[config.mk]
export PLATFORM = ihp-sg13g2
export DESIGN_NAME = snoop_bus_arbiter_flat
export DESIGN_NICKNAME = d
export VERILOG_FILES = /design/src/rtl/snoop_bus_arbiter_pkg.sv /design/src/rtl/snoop_bus_arbiter_if.sv /design/src/rtl/snoop_bus_arbiter_rr.sv /design/src/rtl/snoop_bus_arbiter.sv /design/src/flat_wrapper.sv
export SDC_FILE = /design/constraint.sdc
export NUM_CORES = 1
export LEC_CHECK = 0
export BUFFER_PORTS_ARGS = -buffer_cell sg13g2_buf_2
export CAP_MARGIN = 20
export CORE_ASPECT_RATIO = 0.7
export CORE_MARGIN = 24
export CORE_UTILIZATION = 28
export DETAILED_ROUTE_END_ITERATION = 8
export GPL_TIMING_DRIVEN = 0
export PLACE_DENSITY = 0.43
export SLEW_MARGIN = 20
export SYNTH_ARGS = -nofsm -noshare
export SYNTH_HDL_FRONTEND = slang
export SYNTH_SLANG_ARGS = --single-unit
[constraint.sdc]
create_clock -name clock -period 2.8 [get_ports clock]
set_input_delay 0.28 -clock clock [delete_from_list [all_inputs] [get_ports clock]]
set_output_delay 0.28 -clock clock [all_outputs]
set_load 0.02 [all_outputs]
[src/rtl/snoop_bus_arbiter_pkg.sv]
// snoop_pkg: bus message codes, cache state codes and arbiter FSM states
package snoop_pkg;
  typedef enum logic [2:0] {
    BUS_NONE    = 3'b000,
    BUS_RD_MISS = 3'b001,
    BUS_WR_MISS = 3'b010,
    BUS_INVAL   = 3'b011
  } bus_msg_e;
  typedef enum logic [1:0] {
    INVALID   = 2'b00,
    SHARED    = 2'b01,
    EXCLUSIVE = 2'b10
  } cache_state_e;
  typedef enum logic [2:0] {IDLE, OWN_WB, BCAST, SNOOP, REMOTE_WB, FILL, DONE} arb_state_e;
  function automatic logic msg_legal(input logic [2:0] m);
    return m == BUS_RD_MISS || m == BUS_WR_MISS || m == BUS_INVAL;
  endfunction
endpackage

[src/rtl/snoop_bus_arbiter_if.sv]
// snoop_bus_arbiter_if: processor, snoop and memory signals of the shared snooping bus
interface snoop_bus_arbiter_if #(parameter int N_PROC = 4);
  logic [N_PROC-1:0]   req, req_wb, gnt, snoop_ack, snoop_wb, done;
  logic [3*N_PROC-1:0] req_msg;
  logic                bus_valid, mem_req, mem_we, mem_done, err;
  logic [2:0]          bus_msg;
  logic [1:0]          bus_owner;
  modport master (
    input  req, req_msg, req_wb, snoop_ack, snoop_wb, mem_done,
    output gnt, bus_valid, bus_msg, bus_owner, mem_req, mem_we, done, err
  );
  modport slave (
    output req, req_msg, req_wb, snoop_ack, snoop_wb, mem_done,
    input  gnt, bus_valid, bus_msg, bus_owner, mem_req, mem_we, done, err
  );
endinterface

[src/rtl/snoop_bus_arbiter_rr.sv]
// rr_arbiter: combinational round-robin pick starting after the last owner
module rr_arbiter #(parameter int N = 4) (
  input  logic [N-1:0] req,
  input  logic [1:0]   last,
  output logic [N-1:0] gnt,
  output logic [1:0]   idx,
  output logic         any
);
  localparam logic [N-1:0] ONE = {{(N-1){1'b0}}, 1'b1};
  always_comb begin
    gnt = '0;
    idx = '0;
    // walk the search order backwards so the closest requester overwrites the rest
    for (int k = N; k >= 1; k--) begin
      if (|(req & (ONE << ((int'(last) + k) % N)))) begin
        gnt = ONE << ((int'(last) + k) % N);
        idx = 2'((int'(last) + k) % N);
      end
    end
  end
  assign any = |req;
endmodule

[src/rtl/snoop_bus_arbiter.sv]
// snoop_bus_arbiter: round-robin snooping bus arbiter and transaction sequencer
module snoop_bus_arbiter
  import snoop_pkg::*;
#(
  parameter int N_PROC        = 4,
  parameter int SNOOP_TIMEOUT = 15
) (
  input logic                 clock,
  input logic                 reset_n,
  snoop_bus_arbiter_if.master bus
);
  arb_state_e        state_q, state_d;
  logic [N_PROC-1:0] gnt_q, gnt_d, done_q, done_d, ack_q, ack_d, pick_gnt, acks;
  logic [1:0]        owner_q, owner_d, last_q, last_d, bus_owner_q, bus_owner_d, pick_idx;
  logic [2:0]        msg_q, msg_d, bus_msg_q, bus_msg_d, pick_msg;
  logic [7:0]        timer_q, timer_d;
  logic              wb_seen_q, wb_seen_d, bus_valid_q, bus_valid_d, mem_req_q, mem_req_d;
  logic              mem_we_q, mem_we_d, err_q, err_d;
  logic              pick_any, pick_wb, mem_hit, all_ack, seen, timeout;

  rr_arbiter #(.N(N_PROC)) u_rr (
    .req(bus.req),
    .last(last_q),
    .gnt(pick_gnt),
    .idx(pick_idx),
    .any(pick_any)
  );

  assign pick_msg = 3'(bus.req_msg >> (3 * pick_idx));
  assign pick_wb  = |(bus.req_wb & pick_gnt);
  assign mem_hit  = mem_req_q & bus.mem_done;
  // gnt_q is the owner mask for the whole transaction; the owner never acks itself
  assign acks     = ack_q | (bus.snoop_ack & ~gnt_q);
  assign all_ack  = &(acks | gnt_q);
  assign seen     = wb_seen_q | |(bus.snoop_ack & bus.snoop_wb & ~gnt_q);
  assign timeout  = 9'(timer_q) + 9'd1 == 9'(SNOOP_TIMEOUT);

  always_comb begin
    state_d   = state_q;
    gnt_d     = gnt_q;
    owner_d   = owner_q;
    msg_d     = msg_q;
    ack_d     = ack_q;
    wb_seen_d = wb_seen_q;
    timer_d   = timer_q;
    last_d    = last_q;
    err_d     = 1'b0;
    case (state_q)
      IDLE: if (pick_any) begin
        gnt_d   = pick_gnt;
        owner_d = pick_idx;
        msg_d   = pick_msg;
        state_d = pick_wb ? OWN_WB : msg_legal(pick_msg) ? BCAST : DONE;
        err_d   = !pick_wb && !msg_legal(pick_msg);
      end
      OWN_WB: if (mem_hit) begin
        state_d = msg_legal(msg_q) ? BCAST : DONE;
        err_d   = !msg_legal(msg_q);
      end
      BCAST: begin
        state_d   = SNOOP;
        ack_d     = '0;
        wb_seen_d = 1'b0;
        timer_d   = '0;
      end
      SNOOP: begin
        ack_d     = acks;
        wb_seen_d = seen;
        timer_d   = timer_q + 8'd1;
        if (all_ack || timeout) begin
          state_d = seen ? REMOTE_WB : msg_q == BUS_INVAL ? DONE : FILL;
          err_d   = !all_ack;
        end
      end
      REMOTE_WB: state_d = mem_hit ? FILL : REMOTE_WB;
      FILL:      state_d = mem_hit ? DONE : FILL;
      DONE: begin
        state_d = IDLE;
        gnt_d   = '0;
        last_d  = owner_q;
      end
      default: state_d = IDLE;
    endcase
    bus_valid_d = state_d == BCAST;
    bus_msg_d   = state_d == BCAST ? msg_d : BUS_NONE;
    bus_owner_d = state_d == IDLE ? 2'd0 : owner_d;
    mem_req_d   = state_d == OWN_WB || state_d == REMOTE_WB || state_d == FILL;
    mem_we_d    = state_d == OWN_WB || state_d == REMOTE_WB;
    done_d      = state_d == DONE ? gnt_d : '0;
  end

  always_ff @(posedge clock or negedge reset_n) begin
    if (!reset_n) begin
      state_q     <= IDLE;
      gnt_q       <= '0;
      owner_q     <= '0;
      msg_q       <= BUS_NONE;
      ack_q       <= '0;
      wb_seen_q   <= 1'b0;
      timer_q     <= '0;
      last_q      <= 2'(N_PROC - 1);
      bus_valid_q <= 1'b0;
      bus_msg_q   <= BUS_NONE;
      bus_owner_q <= '0;
      mem_req_q   <= 1'b0;
      mem_we_q    <= 1'b0;
      done_q      <= '0;
      err_q       <= 1'b0;
    end else begin
      state_q     <= state_d;
      gnt_q       <= gnt_d;
      owner_q     <= owner_d;
      msg_q       <= msg_d;
      ack_q       <= ack_d;
      wb_seen_q   <= wb_seen_d;
      timer_q     <= timer_d;
      last_q      <= last_d;
      bus_valid_q <= bus_valid_d;
      bus_msg_q   <= bus_msg_d;
      bus_owner_q <= bus_owner_d;
      mem_req_q   <= mem_req_d;
      mem_we_q    <= mem_we_d;
      done_q      <= done_d;
      err_q       <= err_d;
    end
  end

  assign bus.gnt       = gnt_q;
  assign bus.bus_valid = bus_valid_q;
  assign bus.bus_msg   = bus_msg_q;
  assign bus.bus_owner = bus_owner_q;
  assign bus.mem_req   = mem_req_q;
  assign bus.mem_we    = mem_we_q;
  assign bus.done      = done_q;
  assign bus.err       = err_q;
endmodule

[src/flat_wrapper.sv]
// flat-port wrapper written by rule: the top's interface ports become plain ports
module snoop_bus_arbiter_flat import snoop_pkg::*;
#(
  parameter int N_PROC        = 4,
  parameter int SNOOP_TIMEOUT = 15
)
  (clock, reset_n, bus_req, bus_req_msg, bus_req_wb, bus_snoop_ack, bus_snoop_wb, bus_mem_done, bus_gnt, bus_bus_valid, bus_bus_msg, bus_bus_owner, bus_mem_req, bus_mem_we, bus_done, bus_err);
  snoop_bus_arbiter_if #(.N_PROC(N_PROC)) bus_i ();
  input logic clock;
  input logic reset_n;
  input wire logic [$bits(bus_i.req)-1:0] bus_req;
  input wire logic [$bits(bus_i.req_msg)-1:0] bus_req_msg;
  input wire logic [$bits(bus_i.req_wb)-1:0] bus_req_wb;
  input wire logic [$bits(bus_i.snoop_ack)-1:0] bus_snoop_ack;
  input wire logic [$bits(bus_i.snoop_wb)-1:0] bus_snoop_wb;
  input wire logic [$bits(bus_i.mem_done)-1:0] bus_mem_done;
  output wire logic [$bits(bus_i.gnt)-1:0] bus_gnt;
  output wire logic [$bits(bus_i.bus_valid)-1:0] bus_bus_valid;
  output wire logic [$bits(bus_i.bus_msg)-1:0] bus_bus_msg;
  output wire logic [$bits(bus_i.bus_owner)-1:0] bus_bus_owner;
  output wire logic [$bits(bus_i.mem_req)-1:0] bus_mem_req;
  output wire logic [$bits(bus_i.mem_we)-1:0] bus_mem_we;
  output wire logic [$bits(bus_i.done)-1:0] bus_done;
  output wire logic [$bits(bus_i.err)-1:0] bus_err;
  assign bus_i.req = bus_req;
  assign bus_i.req_msg = bus_req_msg;
  assign bus_i.req_wb = bus_req_wb;
  assign bus_i.snoop_ack = bus_snoop_ack;
  assign bus_i.snoop_wb = bus_snoop_wb;
  assign bus_i.mem_done = bus_mem_done;
  assign bus_gnt = bus_i.gnt;
  assign bus_bus_valid = bus_i.bus_valid;
  assign bus_bus_msg = bus_i.bus_msg;
  assign bus_bus_owner = bus_i.bus_owner;
  assign bus_mem_req = bus_i.mem_req;
  assign bus_mem_we = bus_i.mem_we;
  assign bus_done = bus_i.done;
  assign bus_err = bus_i.err;
  snoop_bus_arbiter #(.N_PROC(N_PROC), .SNOOP_TIMEOUT(SNOOP_TIMEOUT)) u_core (.clock(clock), .reset_n(reset_n), .bus(bus_i));
endmodule
==> results.py, run 1 <==
metrics = {
    "clock_tree": {
        "cts_tree": "done",
        "clock_tree.root_cell": "buf_8",
        "ctsHoldBuffers": 0,
        "clk_pin_slew_ns": 0.03,
        "cts_setup_buffers": 0,
        "post_cts_resized": 0,
        "clk_path_buf_depth": 2,
        "htreeDepth": 3,
        "cts_made_buffers": 9,
        "clkLatencyLatePin_ns": 0.17,
        "clock_sinks": 39,
    },
    "setup_path": {
        "cp_common_cell": "buf_1",
        "critPathMaxFanout": 8,
        "worstSetupPathType": "flip-flop to flip-flop",
        "worstSetupStartpoint": "u_core.last_q[1]",
        "r2r-start": "u_core.last_q[1]",
        "critical_path.startpoint_type": "flip-flop",
        "cp-end-kind": "flip-flop",
        "cp.arrival_ns": 1.93,
        "critPathRequiredTime_ns": 2.82,
        "slowest_delay_ns": 0.25,
        "rrSetupSlack_ns": 0.89,
        "path_cells": "buf_4 -> buf_1 -> nor2_1 -> o21ai_1 -> a21o_1 -> nand4_1 -> a221oi_1 -> buf_1 -> buf_1 -> inv_1 -> nor3_1",
        "slowest_stage": "dfrbpq_1",
        "worstRegToRegCells": 11,
    },
    "run_status": {
        "status": "complete, no violations",
    },
    "grt": {
        "grt_pass1_vias": 2197,
        "use_metal3_pct": 8.56,
        "antenna_found_initial": 0,
        "overflow": 0,
        "grt.total_usage_pct": 4.48,
        "metal2_usage_pct": 9.40,
        "use_metal4_pct": 0,
        "grt_max_degree": 9,
        "grt_first_pass_wirelength_um": 14100,
        "busiest_layer": "Metal2",
    },
    "min_path": {
        "hold_class": "flip-flop to flip-flop",
        "whs_path_depth": 2,
        "hold_start": "u_core.ack_q[3]",
    },
    "logic_synthesis": {
        "yosys_warnings": 1,
        "synth_area_mm2": 0.00407,
        "seq_area_frac_synth_pct": 47.0,
        "syn-num-nets": 285,
        "avgSynthCellArea_um2": 16.0,
        "ys.flop_type": "dfrbpq_1",
        "yosys.cell_types.count": 33,
        "ys_seq_elements": 39,
        "synthCells": 254,
    },
    "routing": {
        "vias": 2044,
        "wire_per_inst_um": 28.3,
        "drt_iter0_markers": 89,
        "ant_nets": 0,
        "firstDrtPassIters": 4,
        "avgViaCountPerCell": 6.27,
        "postRouteWirelength_um": 9220,
        "drc": 0,
    },
    "sta": {
        "min_period_over_period_pct": 68.1,
        "period_needed_ns": 1.91,
        "slew_headroom_pct": 85.6,
        "rsz0062_at_grt": "false",
        "drv_fanout": 0,
        "slew_violations": 0,
        "max_freq_ghz": 0.524,
        "final_hold_viol_count": 0,
        "skew_ns": 0.00228,
        "setup_violations": 0,
        "finalSetupTns_ns": 0,
        "worstMarginPinSlew_ns": 0.361,
    },
    "floorplan": {
        "die_h_um": 149,
        "coreArea_mm2": 0.0142,
        "io_pins": 48,
        "start_util_pct": 28.7,
        "num_rows": 26,
        "die_area_mm2": 0.0286,
        "taps": 0,
        "die_x_um": 192,
    },
    "place": {
        "placed_area_mm2": 0.00460,
        "post-place-cells": 316,
        "place_congestion": 0.522,
        "hpwl_um": 7480,
        "port_buffers": 46,
    },
    "layout": {
        "nets": 358,
        "area_delta_synth_final_pct": 18.5,
        "drive_gt1_share_pct": 20.6,
        "layout.cells.non_filler": 326,
        "antenna_cells": 0,
        "stdcell_area_mm2": 0.00482,
    },
    "power": {
        "p_per_area_mw_per_mm2": 533,
        "peakVddDrop_mv": 3.96,
        "finalPower_mw": 2.57,
        "p_leak_nw": 604,
    },
    "job": {
        "cap_violations": 0,
    },
}
## synthesized netlist by cell type, types with 2 or more instances
cell      instances  area (um2)
a21o_1           11         140
a21oi_1          11        99.8
a221oi_1          4        58.1
a22oi_1          12         130
and2_1            6        54.4
and4_1            7         102
buf_1             6        43.5
buf_4             2        29.0
buf_8             3        70.8
dfrbpq_1         39        1910
inv_1            16        87.1
mux2_1            4        72.6
mux4_1            3         114
nand2_1          24         174
nand2b_1          7        63.5
nand3_1           7        63.5
nand3b_1          5        63.5
nand4_1           5        54.4
nor2_1           20         145
nor2b_1           6        54.4
nor2b_2           2        25.4
nor3_1           13         118
nor4_1            3        32.7
o21ai_1          23         209
or2_1             7        63.5
## area by class of cell
class	count	area, um2
clock buffers	9	212
repair buffers	62	533
clock inverters	1	5.44
plain buffers	12	152
multi-input cells	184	1890
flip-flops and latches	39	1910
inverters	18	112
fillers	948	9330
tie cells	1	7.26
## state kept, by name, indices dropped and copies added, names as in the netlist, 2 cells and up
name and count:
u_core.state_q 3, u_core.msg_q 3, u_core.bus.done 4, u_core.bus.bus_owner 2, u_core.ack_q 4, u_core.bus.gnt 4
u_core.timer_q 8, u_core.last_q 2, u_core.bus.bus_msg 2, u_core.owner_q 2
## where the power goes
group | switching (mW) | total [mW] | internal, mW
combinational | 0.570 | 0.986 | 0.416
sequential | 0.108 | 1.19 | 1.09
clock | 0.149 | 0.386 | 0.237
## routing by layer
metal / part of all wire (%) / wire [um]
Metal2: 46 / 4270
Metal3: 53 / 4900
Metal4: 0.52 / 48
Metal5: 0 / 0
## logic make-up (layout without fill, tap and decap cells)
| kind of cell | count (synthesis) | count (layout) | synth area share (%) |
|---|---|---|---|
| AO/OA/AOI/OAI | 61 | 61 | 15.6 |
| buffers and inverters | 30 | 102 | 6.51 |
| flip-flops | 39 | 39 | 47.0 |
| multiplexers | 7 | 7 | 4.59 |
| other | 1 | 1 | 0.178 |
| AND/OR/NAND/NOR | 116 | 116 | 26.1 |
## layout by cell type (no fill, tap or decap), drive strengths merged
master,n
or3,1
nor2,21
nand3b,5
and2,6
inv,19
tielo,1
nand4,5
nand2,25
mux4,3
and3,1
and4,7
buf,83
o21ai,23
nand2b,7
mux2,4
nor2b,8
a22oi,12
a21o,11
nor4,3
a221oi,4
dfrbpq,39
nor3,13
nand3,7
a21oi,11
or2,7
## stage by stage
stage          setup slack (ns)  hold WS (ns)  utilization, %
6_report                  0.893         0.284            34.1
2_1_floorplan              1.25         0.258               -
3_3_place_gp              0.909         0.273            31.7
4_1_cts                   0.846         0.283            34.1
3_5_place_dp              0.754         0.278            32.5
5_1_grt                   0.608         0.298            34.1
## worst paths after layout
path	end
min in group asynchronous	u_core.timer_q[5]
max in group asynchronous	u_core.bus.bus_owner[0]
setup / recovery	u_core.bus.bus_valid
hold reg to reg	u_core.ack_q[3]
hold / removal	u_core.ack_q[3]
setup reg to reg	u_core.bus.bus_valid
## worst max-delay path: cells and delay by family (launching register included)
| family | cells | cell delay (ns) |
|---|---|---|
| AND/OR/NAND/NOR | 3 | 0.40 |
| buffers and inverters | 5 | 0.66 |
| flip-flops | 1 | 0.25 |
| AO/OA/AOI/OAI | 3 | 0.46 |
No activity file was read; power rests on OpenSTA's default activity.
==> run 2: changes to the inputs <==
- ABC_AREA: not set -> 1
- PLACE_DENSITY: 0.43 -> 0.45
- clock period: 2.8 -> 1.58 ns (I/O delays scaled with it)
==> run 2 against run 1 <==
Effect of this change:
- the flow now finishes with violations (negative setup slack)
- sequential cell count did not move
- sequential power increased by 68%
- die area is 0.51% higher
- sequential share of layout area shrank 5.2 points
- combinational power increased to 2.8 times the previous value
- critical endpoint is now u_core.bus.bus_owner[0]
- highest routed layer unchanged
==> results.py, run 2 <==
metrics = {
    "grt": {
        "grt_pass1_vias": 2664,
        "grt.total_usage_pct": 5.36,
        "grt_first_pass_wirelength_um": 17200,
        "antenna_found_initial": 0,
        "grt_max_degree": 9,
        "overflow": 0,
    },
    "sta": {
        "slew_violations": 0,
        "setup_slack_ns": -0.457,
        "period_needed_ns": 2.04,
        "drv_fanout": 0,
        "skew_ns": 0.00203,
        "max_freq_ghz": 0.491,
        "hold_ws_ns": 0.271,
        "finalSetupTns_ns": -6.02,
        "min_period_over_period_pct": 129,
        "slew_headroom_pct": 88.2,
        "setup_violations": 18,
        "worstMarginPinSlew_ns": 0.297,
        "rsz0062_at_grt": "true",
        "final_hold_viol_count": 0,
    },
    "logic_synthesis": {
        "yosysMostFrequentCell": "nand2_1",
        "yosys_warnings": 1,
        "ys_seq_elements": 39,
        "ys.flop_type": "dfrbpq_1",
        "synthTopCellsByArea": "dfrbpq_1, nand2_1, o21ai_1",
        "synth_common_cells": "nand2_1, inv_1, dfrbpq_1",
        "yosysTopAreaCell": "dfrbpq_1",
        "yosys.cell_types.count": 29,
        "seq_area_frac_synth_pct": 46.6,
        "syn-num-nets": 329,
        "synth_top_area_share_pct": 46.6,
        "avgSynthCellArea_um2": 13.7,
        "synth_area_mm2": 0.00410,
        "synthCells": 298,
    },
    "setup_path": {
        "path_cells": "buf_16 -> inv_8 -> nand3_1 -> nor2b_2 -> buf_1 -> buf_2 -> nand2_2 -> o21ai_1 -> nand2_1 -> nand2_2 -> nand2_2 -> nand2_2 -> nand2_2 -> nand3_1 -> buf_2 -> o21ai_1 -> buf_2 -> buf_8 -> nor2_2 -> nor2b_2 -> nor2b_1",
        "slowest_stage": "dfrbpq_2",
        "slowest_delay_ns": 0.20,
        "critical_path.startpoint_type": "flip-flop",
        "critPathBufInv": 7,
        "cp_common_cell": "nand2_2",
        "cp-end-kind": "flip-flop",
        "critPathTopFamily": "simple AND/OR/NAND/NOR gates",
        "critPathRequiredTime_ns": 1.63,
        "worstSetupPathType": "flip-flop to flip-flop",
        "critPathMaxFanout": 7,
        "cp.arrival_ns": 2.08,
    },
    "place": {
        "hpwl_um": 7520,
        "port_buffers": 46,
        "place_congestion": 0.493,
        "placed_area_mm2": 0.00459,
    },
    "layout": {
        "largest_reg_flops": 8,
        "antenna_cells": 0,
        "ff_latch_area_mm2": 0.00191,
        "fillers": 932,
        "nets": 460,
        "multi_input_area_mm2": 0.00196,
        "top_register": "u_core.timer_q",
        "mostFrequentLayoutCell": "buf_1",
        "stdcell_area_mm2": 0.00556,
        "final_util_pct": 39.2,
        "area_delta_synth_final_pct": 35.7,
        "layout_common_cells": "buf_1, buf_2, inv_1",
        "drive_gt1_share_pct": 30.6,
    },
    "floorplan": {
        "start_util_pct": 28.9,
        "die_area_mm2": 0.0287,
        "die_x_um": 193,
        "num_rows": 26,
        "io_pins": 48,
        "coreArea_mm2": 0.0142,
        "die_h_um": 149,
        "taps": 0,
    },
    "clock_tree": {
        "clk_pin_slew_ns": 0.03,
        "cts_made_buffers": 9,
        "htreeDepth": 3,
        "clk_path_buf_depth": 2,
        "cts_tree": "done",
        "ctsHoldBuffers": 0,
        "clkLatencyLatePin_ns": 0.17,
        "clock_tree.root_cell": "buf_8",
        "clock_sinks": 39,
    },
    "routing": {
        "avgViaCountPerCell": 5.69,
        "wire_per_inst_um": 25.2,
        "vias": 2436,
        "ant_nets": 0,
        "firstDrtPassIters": 5,
        "drc": 0,
        "drt_iter0_markers": 126,
        "postRouteWirelength_um": 10800,
    },
    "power": {
        "finalPower_mw": 5.41,
        "p_leak_nw": 568,
        "peakVddDrop_mv": 12.5,
        "p_per_area_mw_per_mm2": 973,
    },
    "min_path": {
        "hold_class": "input port to asynchronous set/reset pin",
    },
    "job": {
        "cap_violations": 0,
    },
    "run_status": {
        "status": "complete, but fails checks",
        "violations": "negative setup slack",
    },
}
run 2: cell count changes after synthesis, moves of 7 or more:
cell / previous run / this run
nand2_2: 1 / 8
a22oi_1: 12 / 4
nand3_1: 7 / 24
inv_1: 16 / 42
a21o_1: 11 / 2
and4_1: 7 / 0
or2_1: 7 / 0
nand2_1: 24 / 53
o21ai_1: 23 / 31
run 2: what timing repair did:
item | CTS | global route
setup endpoints to repair | 19 | 22
resized for setup | 38 | 27
pin swaps | 15 | 12
setup buffers | 98 | 19
run 2: metrics by stage:
step	worst slack, ns	cells
finish	-0.457	428
global route	-0.632	428
CTS	-0.364	445
detailed placement	-0.762	354
global placement	-0.455	344
floorplan	-0.0199	298
run 2: logic make-up (layout without fill, tap and decap cells):
group | Yosys count | count (layout) | share of synthesized area [%]
AO/OA/AOI/OAI | 53 | 53 | 12.4
buffers and inverters | 52 | 182 | 8.68
AND/OR/NAND/NOR | 150 | 150 | 31.1
XOR/XNOR | 3 | 3 | 1.06
other | 1 | 1 | 0.177
flip-flops | 39 | 39 | 46.6
run 2: layout make-up:
class | count | area share [%]
clock inverter | 1 | 0.0979
inverter | 47 | 5.25
buffer | 3 | 0.653
sequential | 39 | 34.4
multi-input combinational | 206 | 35.2
timing repair buffer | 122 | 20.4
tie | 1 | 0.131
clock buffer | 9 | 3.82
run 2: report_power, final:
part,switching [mW],internal (mW)
combinational,1.48,1.26
sequential,0.144,1.85
clock,0.262,0.419
total,1.88,3.53
run 2: worst paths after layout:
check,start,endpoint,slack (ns),depth (start not counted)
setup / recovery,u_core.last_q[1],u_core.bus.bus_owner[0],-0.46,21
hold / removal,reset_n,u_core.timer_q[7],0.27,2
setup reg to reg,u_core.last_q[1],u_core.bus.bus_owner[0],-0.46,21
hold reg to reg,u_core.owner_q[1],u_core.last_q[1],0.28,1
max in group asynchronous,reset_n,u_core.bus.done[2],0.70,4
min in group clock,bus_snoop_ack[1],u_core.ack_q[1],0.27,5
run 2: routing by layer:
layer	routed length [um]	share of wire, %	global-route usage, %	up-vias
Metal2	4880	45	12.0	1082
Metal5	0	0	0	-
Metal4	598	5.6	0.569	0
Metal3	5290	49	9.28	93
Metal1	-	-	-	1261
==> run 3: changes to the inputs <==
- SYNTH_HIERARCHICAL: not set -> 1
==> run 3 against run 2 <==
Effect of this change:
- the flow still finishes with violations (negative setup slack)
- utilization increased by 0.37 points
- clock skew increased by 0.0013 ns
- combinational power grew 8.1%
- largest cell class unchanged
- largest power group unchanged
==> results.py, run 3 <==
metrics = {
    "run_status": {
        "status": "complete, but fails checks",
        "violations": "negative setup slack",
    },
    "clock_tree": {
        "ctsHoldBuffers": 0,
        "cts_tree": "done",
        "clock_tree.root_cell": "buf_8",
        "clk_path_buf_depth": 2,
        "clock_sinks": 39,
        "htreeDepth": 3,
        "clk_pin_slew_ns": 0.03,
        "cts_made_buffers": 9,
        "clkLatencyLatePin_ns": 0.17,
    },
    "floorplan": {
        "start_util_pct": 29.0,
        "die_h_um": 149,
        "num_rows": 26,
        "taps": 0,
        "die_x_um": 193,
        "die_area_mm2": 0.0288,
        "coreArea_mm2": 0.0142,
        "io_pins": 48,
    },
    "setup_path": {
        "r2r-start": "u_core/last_q[0]",
        "worstSetupPathType": "flip-flop to flip-flop",
        "worstSetupStartpoint": "u_core/last_q[0]",
        "critPathRequiredTime_ns": 1.63,
        "cp-end-kind": "flip-flop",
        "critical_path.startpoint_type": "flip-flop",
        "worstSetupPathDepth": 26,
        "cp_common_cell": "buf_1",
        "slowest_delay_ns": 0.19,
        "worstRegToRegCells": 26,
        "slowest_stage": "dfrbpq_2",
        "cp.arrival_ns": 2.18,
        "critPathTopFamily": "buffers and inverters",
        "critPathBufInv": 14,
        "critPathMaxFanout": 6,
    },
    "place": {
        "hpwl_um": 7180,
        "place_congestion": 0.463,
        "placed_area_mm2": 0.00464,
        "port_buffers": 46,
    },
    "routing": {
        "drc": 0,
        "drt_iter0_markers": 154,
        "ant_nets": 0,
        "vias": 2376,
        "firstDrtPassIters": 4,
        "postRouteWirelength_um": 10100,
        "wire_per_inst_um": 23.6,
        "avgViaCountPerCell": 5.54,
    },
    "logic_synthesis": {
        "yosys_warnings": 5,
        "synth_common_cells": "nand2_1, dfrbpq_1, inv_1",
        "synth_area_mm2": 0.00412,
        "seq_area_frac_synth_pct": 46.4,
        "synth_top_area_share_pct": 46.4,
        "ys_seq_elements": 39,
        "synthCells": 301,
        "syn-num-nets": 332,
        "yosys.cell_types.count": 28,
        "synthTopCellsByArea": "dfrbpq_1, nand2_1, nand3_1",
        "avgSynthCellArea_um2": 13.7,
        "yosysMostFrequentCell": "nand2_1",
        "yosysTopAreaCell": "dfrbpq_1",
        "ys.flop_type": "dfrbpq_1",
    },
    "sta": {
        "skew_ns": 0.00329,
        "min_period_over_period_pct": 135,
        "final_hold_viol_count": 0,
        "drv_fanout": 0,
        "setup_slack_ns": -0.548,
        "max_freq_ghz": 0.470,
        "slew_violations": 0,
        "hold_ws_ns": 0.165,
        "setup_violations": 17,
        "period_needed_ns": 2.13,
        "worstMarginPinSlew_ns": 0.242,
        "rsz0062_at_grt": "true",
        "slew_headroom_pct": 90.3,
    },
    "grt": {
        "grt_first_pass_wirelength_um": 16200,
        "antenna_found_initial": 0,
        "overflow": 0,
        "grt.total_usage_pct": 5.02,
        "grt_pass1_vias": 2577,
        "grt_max_degree": 9,
    },
    "layout": {
        "top_register": "u_core/timer_q",
        "nets": 455,
        "mostFrequentLayoutCell": "buf_1",
        "layout_common_cells": "buf_1, buf_2, nand2_1",
        "stdcell_area_mm2": 0.00561,
        "area_delta_synth_final_pct": 36.4,
        "antenna_cells": 0,
        "largest_reg_flops": 8,
        "drive_gt1_share_pct": 35.4,
    },
    "job": {
        "cap_violations": 0,
    },
    "power": {
        "peakVddDrop_mv": 7.10,
        "p_leak_nw": 565,
        "p_per_area_mw_per_mm2": 1010,
    },
    "min_path": {
        "hold_class": "input port to asynchronous set/reset pin",
    },
}
-- run 3: cell types whose count changed after synthesis, moves of 3 or more --
cell	change
a22oi_1	-4
nand2_1	+7
o21ai_1	-4
a21oi_1	+13
nor2b_1	-5
and3_1	+3
inv_1	-4
nor2_2	+8
nand3_1	+8
nand2b_1	-3
nor2_1	-14
-- run 3: power by group --
part	internal, mW	switching, mW
Combinational	1.30	1.64
Sequential	1.84	0.127
Clock	0.462	0.277
-- run 3: final cells by class --
cell class,count,area (um2)
Buffer,5,50.8
Clock buffer,15,256
Clock inverter,1,5.44
Fill cell,921,8590
Inverter,46,294
Multi-Input combinational cell,209,2040
Sequential cell,39,1910
Tie cell,1,7.26
Timing Repair Buffer,113,1050
-- run 3: cells by family (layout without fill, tap and decap cells) --
family                    count (synthesis)  after routing  synth area share [%]
buffers and inverters                    52            180                  8.51
xor gates and xnor gates                  1              1                 0.353
and+or+nand+nor                         151            151                  31.7
AOI/OAI and AO/OA                        57             57                  12.9
other                                     1              1                 0.176
DFF                                      39             39                  46.4
-- run 3: path summary, 6_finish.rpt --
check / slack [ns] / to
min in group clock: 0.22 / u_core/ack_q[2]
setup / recovery: -0.55 / u_core/msg_q[2]
max in group asynchronous: 0.77 / u_core/bus.done[3]
setup reg to reg: -0.55 / u_core/msg_q[2]
hold / removal: 0.17 / u_core/timer_q[6]
hold reg to reg: 0.28 / u_core/last_q[1]
-- run 3: through the flow --
step	setup TNS, ns	power [mW]	instances	utilization, %	worst slack, ns
after floorplan	-1.58	3.29	301	-	-0.182
after global placement	-8.04	3.86	347	32.1	-0.713
after detailed placement	-11.13	3.87	358	32.7	-0.903
after CTS	-5.76	5.32	426	38.2	-0.411
after global routing	-10.49	6.08	429	39.5	-0.733
final	-7.26	5.65	429	39.5	-0.548
-- run 3: repair_timing --
| action | in CTS | in global routing |
|---|---|---|
| gates resized for setup | 32 | 36 |
| pin swaps | 21 | 12 |
| setup endpoints to repair | 18 | 18 |
| endpoints found under the hold margin | 0 | 0 |
| setup buffers | 54 | 17 |
-- run 3: worst reg2reg max path, stage by stage (launching register included) --
cell and delay (ns):
dfrbpq_2 0.19, inv_4 0.05, inv_4 0.04, nor2_2 0.11, nand2_2 0.07, nand3_1 0.07, nor2_2 0.08, buf_1 0.08
buf_1 0.08, nand2_2 0.04, nand2_2 0.05, a21oi_2 0.07, nand3_1 0.13, buf_2 0.12, a21oi_1 0.07, o21ai_1 0.07
nand2_2 0.05, buf_1 0.07, buf_1 0.07, buf_1 0.07, buf_1 0.07, buf_1 0.06, buf_1 0.06, buf_1 0.06
buf_1 0.06, buf_1 0.08, a21oi_2 0.06
-- run 3: metal layers --
metal | up-vias | routed length [um] | GRT usage (%)
Metal2 | 1074 | 5060 | 11.9
Metal1 | 1257 | - | -
Metal4 | 0 | 239 | 0
Metal5 | - | 0 | 0
Metal3 | 45 | 4810 | 8.56
